## src/rtl/snake_pixel_renderer.sv

```systemverilog
// snake_pixel_renderer: colours VGA scan positions from a 40x30 game-cell map and paces the game with a frame tick
//
// Ports:
//   clk, rst_n                    system clock; asynchronous active-low reset
//   x_i, y_i, display_i           scan column/row and visible-region flag from the timing generator
//   cell_wr_valid_i/ready_o       single-cell write handshake (accepted on valid && ready)
//   cell_x_i, cell_y_i, cell_val_i  target cell and its type (0 empty, 1 body, 2 head, 3 food)
//   clr_req_i, clr_done_o         whole-map clear request and one-cycle completion pulse
//   rgb_o                         {R,G,B} colour, two clk behind the x_i/display_i sample
//   frame_tick_o                  one-clk pulse when y_i steps from 479 to 480
//   wr_err_o                      sticky flag: an out-of-range write was accepted
module snake_pixel_renderer #(
    parameter int CELL_SHIFT = 4,
    parameter int GRID_W     = 40,
    parameter int GRID_H     = 30
) (
    input  logic        clk,
    input  logic        rst_n,
    input  logic [9:0]  x_i,
    input  logic [9:0]  y_i,
    input  logic        display_i,
    input  logic        cell_wr_valid_i,
    output logic        cell_wr_ready_o,
    input  logic [5:0]  cell_x_i,
    input  logic [4:0]  cell_y_i,
    input  logic [1:0]  cell_val_i,
    input  logic        clr_req_i,
    output logic        clr_done_o,
    output logic [11:0] rgb_o,
    output logic        frame_tick_o,
    output logic        wr_err_o
);
    localparam int LINE_W = 2 * GRID_W;
    localparam int H_VIS  = GRID_W << CELL_SHIFT;
    localparam int V_VIS  = GRID_H << CELL_SHIFT;
    localparam logic [0:0] S_CLEAR = 1'b0;
    localparam logic [0:0] S_IDLE  = 1'b1;

    logic [LINE_W-1:0] mem_q [GRID_H];
    logic [LINE_W-1:0] line_q, line_d;
    logic [0:0]        state_q, state_d;
    logic [4:0]        row_q, row_d;
    logic              clr_done_q, clr_done_d;
    logic              wr_err_q, wr_err_d;
    logic [9:0]        x_prev_q, y_prev_q;
    logic [5:0]        s1_cell_q;
    logic              s1_disp_q;
    logic [11:0]       rgb_q, rgb_d;
    logic              fetch, clr_step, wr_acc, wr_in_range;
    logic [10:0]       y_next;
    logic [4:0]        fetch_row;
    logic [1:0]        pix_cell;

    // One fetch per line: only the first clk of x == 640 counts, since x holds for 2 clk.
    assign fetch       = (x_i == 10'(H_VIS)) && (x_prev_q != 10'(H_VIS));
    // The fetch at the end of line y loads the row for line y+1; wrap to row 0 past the last visible line.
    assign y_next      = {1'b0, y_i} + 11'd1;
    assign fetch_row   = (y_next < 11'(V_VIS)) ? 5'(y_next >> CELL_SHIFT) : 5'd0;
    assign clr_step    = (state_q == S_CLEAR) && !fetch;
    assign wr_in_range = (cell_x_i < 6'(GRID_W)) && (cell_y_i < 5'(GRID_H));
    assign wr_acc      = cell_wr_valid_i && cell_wr_ready_o;

    assign cell_wr_ready_o = (state_q == S_IDLE) && !fetch;
    assign clr_done_o      = clr_done_q;
    assign wr_err_o        = wr_err_q;
    assign rgb_o           = rgb_q;
    assign frame_tick_o    = (y_i == 10'(V_VIS)) && (y_prev_q == 10'(V_VIS - 1));

    assign line_d   = fetch ? mem_q[fetch_row] : line_q;
    assign wr_err_d = wr_err_q | (wr_acc & ~wr_in_range);
    assign pix_cell = 2'(line_q >> {s1_cell_q, 1'b0});
    assign rgb_d    = !s1_disp_q         ? 12'h000 :
                      pix_cell == 2'd1   ? 12'h0F0 :
                      pix_cell == 2'd2   ? 12'hFF0 :
                      pix_cell == 2'd3   ? 12'hF00 : 12'h000;

    // Clear walks rows 0..GRID_H-1, pausing on fetch cycles; clr_req is only honoured from IDLE.
    always_comb begin
        state_d    = state_q;
        row_d      = row_q;
        clr_done_d = 1'b0;
        if (state_q == S_CLEAR) begin
            if (!fetch) begin
                row_d = row_q + 5'd1;
                if (row_q == 5'(GRID_H - 1)) begin
                    state_d    = S_IDLE;
                    row_d      = '0;
                    clr_done_d = 1'b1;
                end
            end
        end else if (clr_req_i) begin
            state_d = S_CLEAR;
            row_d   = '0;
        end
    end

    // Map storage carries no reset; the post-reset clear zeroes it.
    always_ff @(posedge clk) begin
        if (clr_step)
            mem_q[row_q] <= '0;
        else if (wr_acc && wr_in_range)
            mem_q[cell_y_i][{cell_x_i, 1'b0} +: 2] <= cell_val_i;
    end

    always_ff @(posedge clk or negedge rst_n) begin
        if (!rst_n) begin
            state_q    <= S_CLEAR;
            row_q      <= '0;
            clr_done_q <= 1'b0;
            wr_err_q   <= 1'b0;
            x_prev_q   <= '0;
            y_prev_q   <= '0;
            line_q     <= '0;
            s1_cell_q  <= '0;
            s1_disp_q  <= 1'b0;
            rgb_q      <= '0;
        end else begin
            state_q    <= state_d;
            row_q      <= row_d;
            clr_done_q <= clr_done_d;
            wr_err_q   <= wr_err_d;
            x_prev_q   <= x_i;
            y_prev_q   <= y_i;
            line_q     <= line_d;
            s1_cell_q  <= 6'(x_i >> CELL_SHIFT);
            s1_disp_q  <= display_i;
            rgb_q      <= rgb_d;
        end
    end
endmodule

```

## config.mk

```make
export PLATFORM = ihp-sg13g2
export DESIGN_NAME = snake_pixel_renderer
export DESIGN_NICKNAME = d
export VERILOG_FILES = /design/src/rtl/snake_pixel_renderer.sv
export SDC_FILE = /design/constraint.sdc
export NUM_CORES = 2
export LEC_CHECK = 0
export BUFFER_PORTS_ARGS = -buffer_cell sg13g2_buf_4
export CORE_ASPECT_RATIO = 0.7
export CORE_MARGIN = 24
export CORE_UTILIZATION = 55
export CTS_BUF_LIST = sg13g2_buf_2
export CTS_CLUSTER_SIZE = 7
export DETAILED_ROUTE_END_ITERATION = 12
export PLACE_DENSITY = 0.73
export SLEW_MARGIN = 20
export SYNTH_ARGS = -nofsm -noshare
export SYNTH_HDL_FRONTEND = slang
export SYNTH_SLANG_ARGS = --single-unit
```

## constraint.sdc

```tcl
create_clock -name clk -period 4.2 [get_ports clk]
set_clock_uncertainty 0.2 [all_clocks]
set_input_delay 0.21 -clock clk [delete_from_list [all_inputs] [get_ports clk]]
set_output_delay 0.21 -clock clk [all_outputs]
set_load 0.03 [all_outputs]
```

==> results.md <==
* N_taps at 0
* Power Density at 193 mW/mm²
* WP buf/inv at 5
* Rows at 143
* WP data arrival at 4.84 ns
* Slowest cell on the critical path: nor4_2
* Yosys warnings at 1
* Die area at 0.488 mm²
* Slew Limit Fails at 0
* Cts bufs inserted at 683
* I/O pin cnt at 54
* Core area at 0.420 mm²
* PostCTS Resize Cnt at 0
* Final setup viols at 1
* Vias per cell at 6.64
* DR pass1 iterations at 6
* WL final at 639000 µm
* CP most frequent cell: buf_1
* Sequential-to-total area share from yosys stat at 52.9%
* Post-route setup slack at -0.00991 ns
* Hold Slack at 0.0803 ns
* Failing checks: max-fanout violations, negative setup slack
* Worst setup path class: register to register
* RSZ-0062 raised after global routing: false
* Worst slack, placed at 0.333 ns
* Post-route ant nets at 0
* Ratio of cells with drive above 1 in the final layout at 7.63%
* HP Class: register to register
* Die Wd at 825 µm
* Max-cap viol count at 0
* Detailed placement HPWL at 488000 µm
* CTS Buffer Depth at 4
* CP Max Fanout at 8
* Area growth, synth to finish at 10.4%
* Die Ht at 592 µm
* Top Family by Delay on Critical Path: simple AND/OR/NAND/NOR gates
* Vias at 112000
* Critical Path End Type: register
* Top_reg_cell synth: dfrbpq_1
* Crit path cell chain: nor2b_1 > nand4_1 > nand4_1 > buf_1 > nand4_1 > nor4_2 > buf_1 > a21oi_1 > buf_1 > buf_1 > buf_1 > o21ai_1 > o21ai_1
* Synth Cell Area at 0.232 mm²
* Max incr delay on CP at 0.91 ns
* Clk slew on worst S/H paths at 0.07 ns
* Gpl congestion at 0.559
* Worst setup SP type: register
* Max frequency at 238 MHz
* CTS tree: built
* Fillers at 21600
* CTS H-tree depth at 7
* Gate Count Post-Synth at 12600
* Worst path required time at 4.83 ns
* Util after Layout at 61.2%
* GR Overflow Total at 0
* DRC at 0
* Status: finished with violations
* Synth unique cells at 38
* CTS Sinks at 2511
* Clock root cell: buf_2
* Max transition margin at 49.5%
* Leakage at 11400 nW
* IO Port Bufs at 49
* First-pass GRT wire length at 896000 µm
* Skew-Pair Late Insertion Delay at 1.00 ns
* Via count of the first global-routing pass at 109000
* Pins over their fanout limit at 8
* Crit path time final at 4.21 ns
* Gr usage total at 16.0%
* Largest net degree at the start of global routing at 17
* Nets at 16600
* Peak supply drop at 5.46 mV
* DR WL/cell at 37.8 µm
* Hold Violations, Final at 0
* Slew @ Worst Pin at 1.27 ns
* DR iter-0 viols at 9495
* Tot Pwr at 49.6 mW
* Initial antenna violation count at 8
* Starting density of the core at 55.4%
* Final period util at 100%
* Synth Area per Inst at 18.5 µm²
* Yosys reg bits at 2511
-- routing by layer --
layer	track usage (%)	routed length, µm
Metal5	0.476	7900
Metal4	1.48	51700
Metal2	32.9	263000
Metal3	29.4	316000
-- cell families (layout without fill, tap and decap cells) --
| family | count (synthesis) | in the layout | share of synthesized area (%) |
|---|---|---|---|
| AOI/OAI and AO/OA | 6167 | 6167 | 24.5 |
| DFF | 2511 | 2511 | 52.9 |
| buffers and inverters | 1949 | 3864 | 10.9 |
| and+or+nand+nor | 1356 | 1356 | 5.09 |
| muxes | 594 | 594 | 6.53 |
| xor gates and xnor gates | 13 | 13 | 0.0812 |
| other | 2 | 2408 | 0.00624 |
-- cells in the mapped netlist (115+ instances only) --
master	instances	area, µm²
a21oi_1	473	4290
a22oi_1	115	1250
and2_1	152	1380
buf_1	207	1500
buf_2	628	5700
buf_4	553	8030
buf_8	253	5970
dfrbpq_1	2511	123000
inv_1	245	1330
mux2_1	373	6770
mux4_1	221	8420
nand2_1	212	1540
nand2b_1	125	1130
nand3_1	144	1310
nor2_1	324	2350
nor3_1	166	1510
o21ai_1	5441	49400
-- placed cells by master (no fill, tap or decap), drive strengths merged, types with 50 or more instances in the layout --
| master | Yosys | final |
|---|---|---|
| o21ai | 5441 | 5441 |
| buf | 1704 | 3254 |
| dfrbpq | 2511 | 2511 |
| tiehi | 1 | 2400 |
| inv | 245 | 485 |
| a21oi | 482 | 482 |
| mux2 | 373 | 373 |
| nor2 | 325 | 325 |
| mux4 | 221 | 221 |
| nand2 | 220 | 220 |
| nor3 | 168 | 168 |
| and2 | 152 | 152 |
| nand3 | 144 | 144 |
| nand2b | 125 | 125 |
| dlygate4sd3 | 0 | 125 |
| a22oi | 115 | 115 |
| a221oi | 102 | 102 |
| nor4 | 62 | 62 |
| or2 | 50 | 50 |
-- state kept, by name (all words and copies together) (netlist names) --
register	count
mem_q	2400
line_q	80
y_prev_q	10
s1_cell_q	6
row_q	5
x_prev_q	4
rgb_o	2
clr_done_o	1
s1_disp_q	1
state_q	1
wr_err_o	1
-- where the power goes --
part	switching (mW)	internal, mW	total (mW)
combinational	5.29	1.79	7.08
sequential	0.0955	32.2	32.3
clock	6.42	3.80	10.2
-- final timing paths --
path	startpoint	endpoint	slack (ns)	depth (start not counted)
hold reg to reg	s1_disp_q	rgb_o[7]	0.08	1
hold / removal	s1_disp_q	rgb_o[7]	0.08	1
max in group asynchronous	rst_n	y_prev_q[6]	2.12	7
min in group asynchronous	rst_n	line_q[56]	0.46	4
setup / recovery	s1_cell_q[3]	mem_q[4][27]	-0.01	13
setup reg to reg	s1_cell_q[3]	mem_q[4][27]	-0.01	13
-- through the flow --
stage / std cells / cell area (µm²) / setup TNS, ns
after floorplan: 15000 / 250000 / 0
after global placement: 15800 / 246000 / 0
after detailed placement: 15800 / 246000 / 0
after CTS: 16900 / 257000 / 0
after global routing: 16900 / 257000 / 0
final: 16900 / 257000 / -0.00991
-- layout make-up --
class,instances,area [µm²],share of cell area (%)
Clock buffer,777,7050,2.75
Inverter,245,1330,0.519
Multi-Input combinational cell,8130,84100,32.7
Sequential cell,2511,123000,47.9
Antenna cell,4,21.8,0.00848
Timing Repair Buffer,2602,22500,8.75
Tie cell,2404,17400,6.80
Clock inverter,240,1350,0.526
-- repair_timing --
action,CTS,global route
hold buffers,118,7
setup buffers,0,0
setup endpoints to repair,0,0
hold endpoints to repair,1783,8
(Power assumes the default switching activity.)
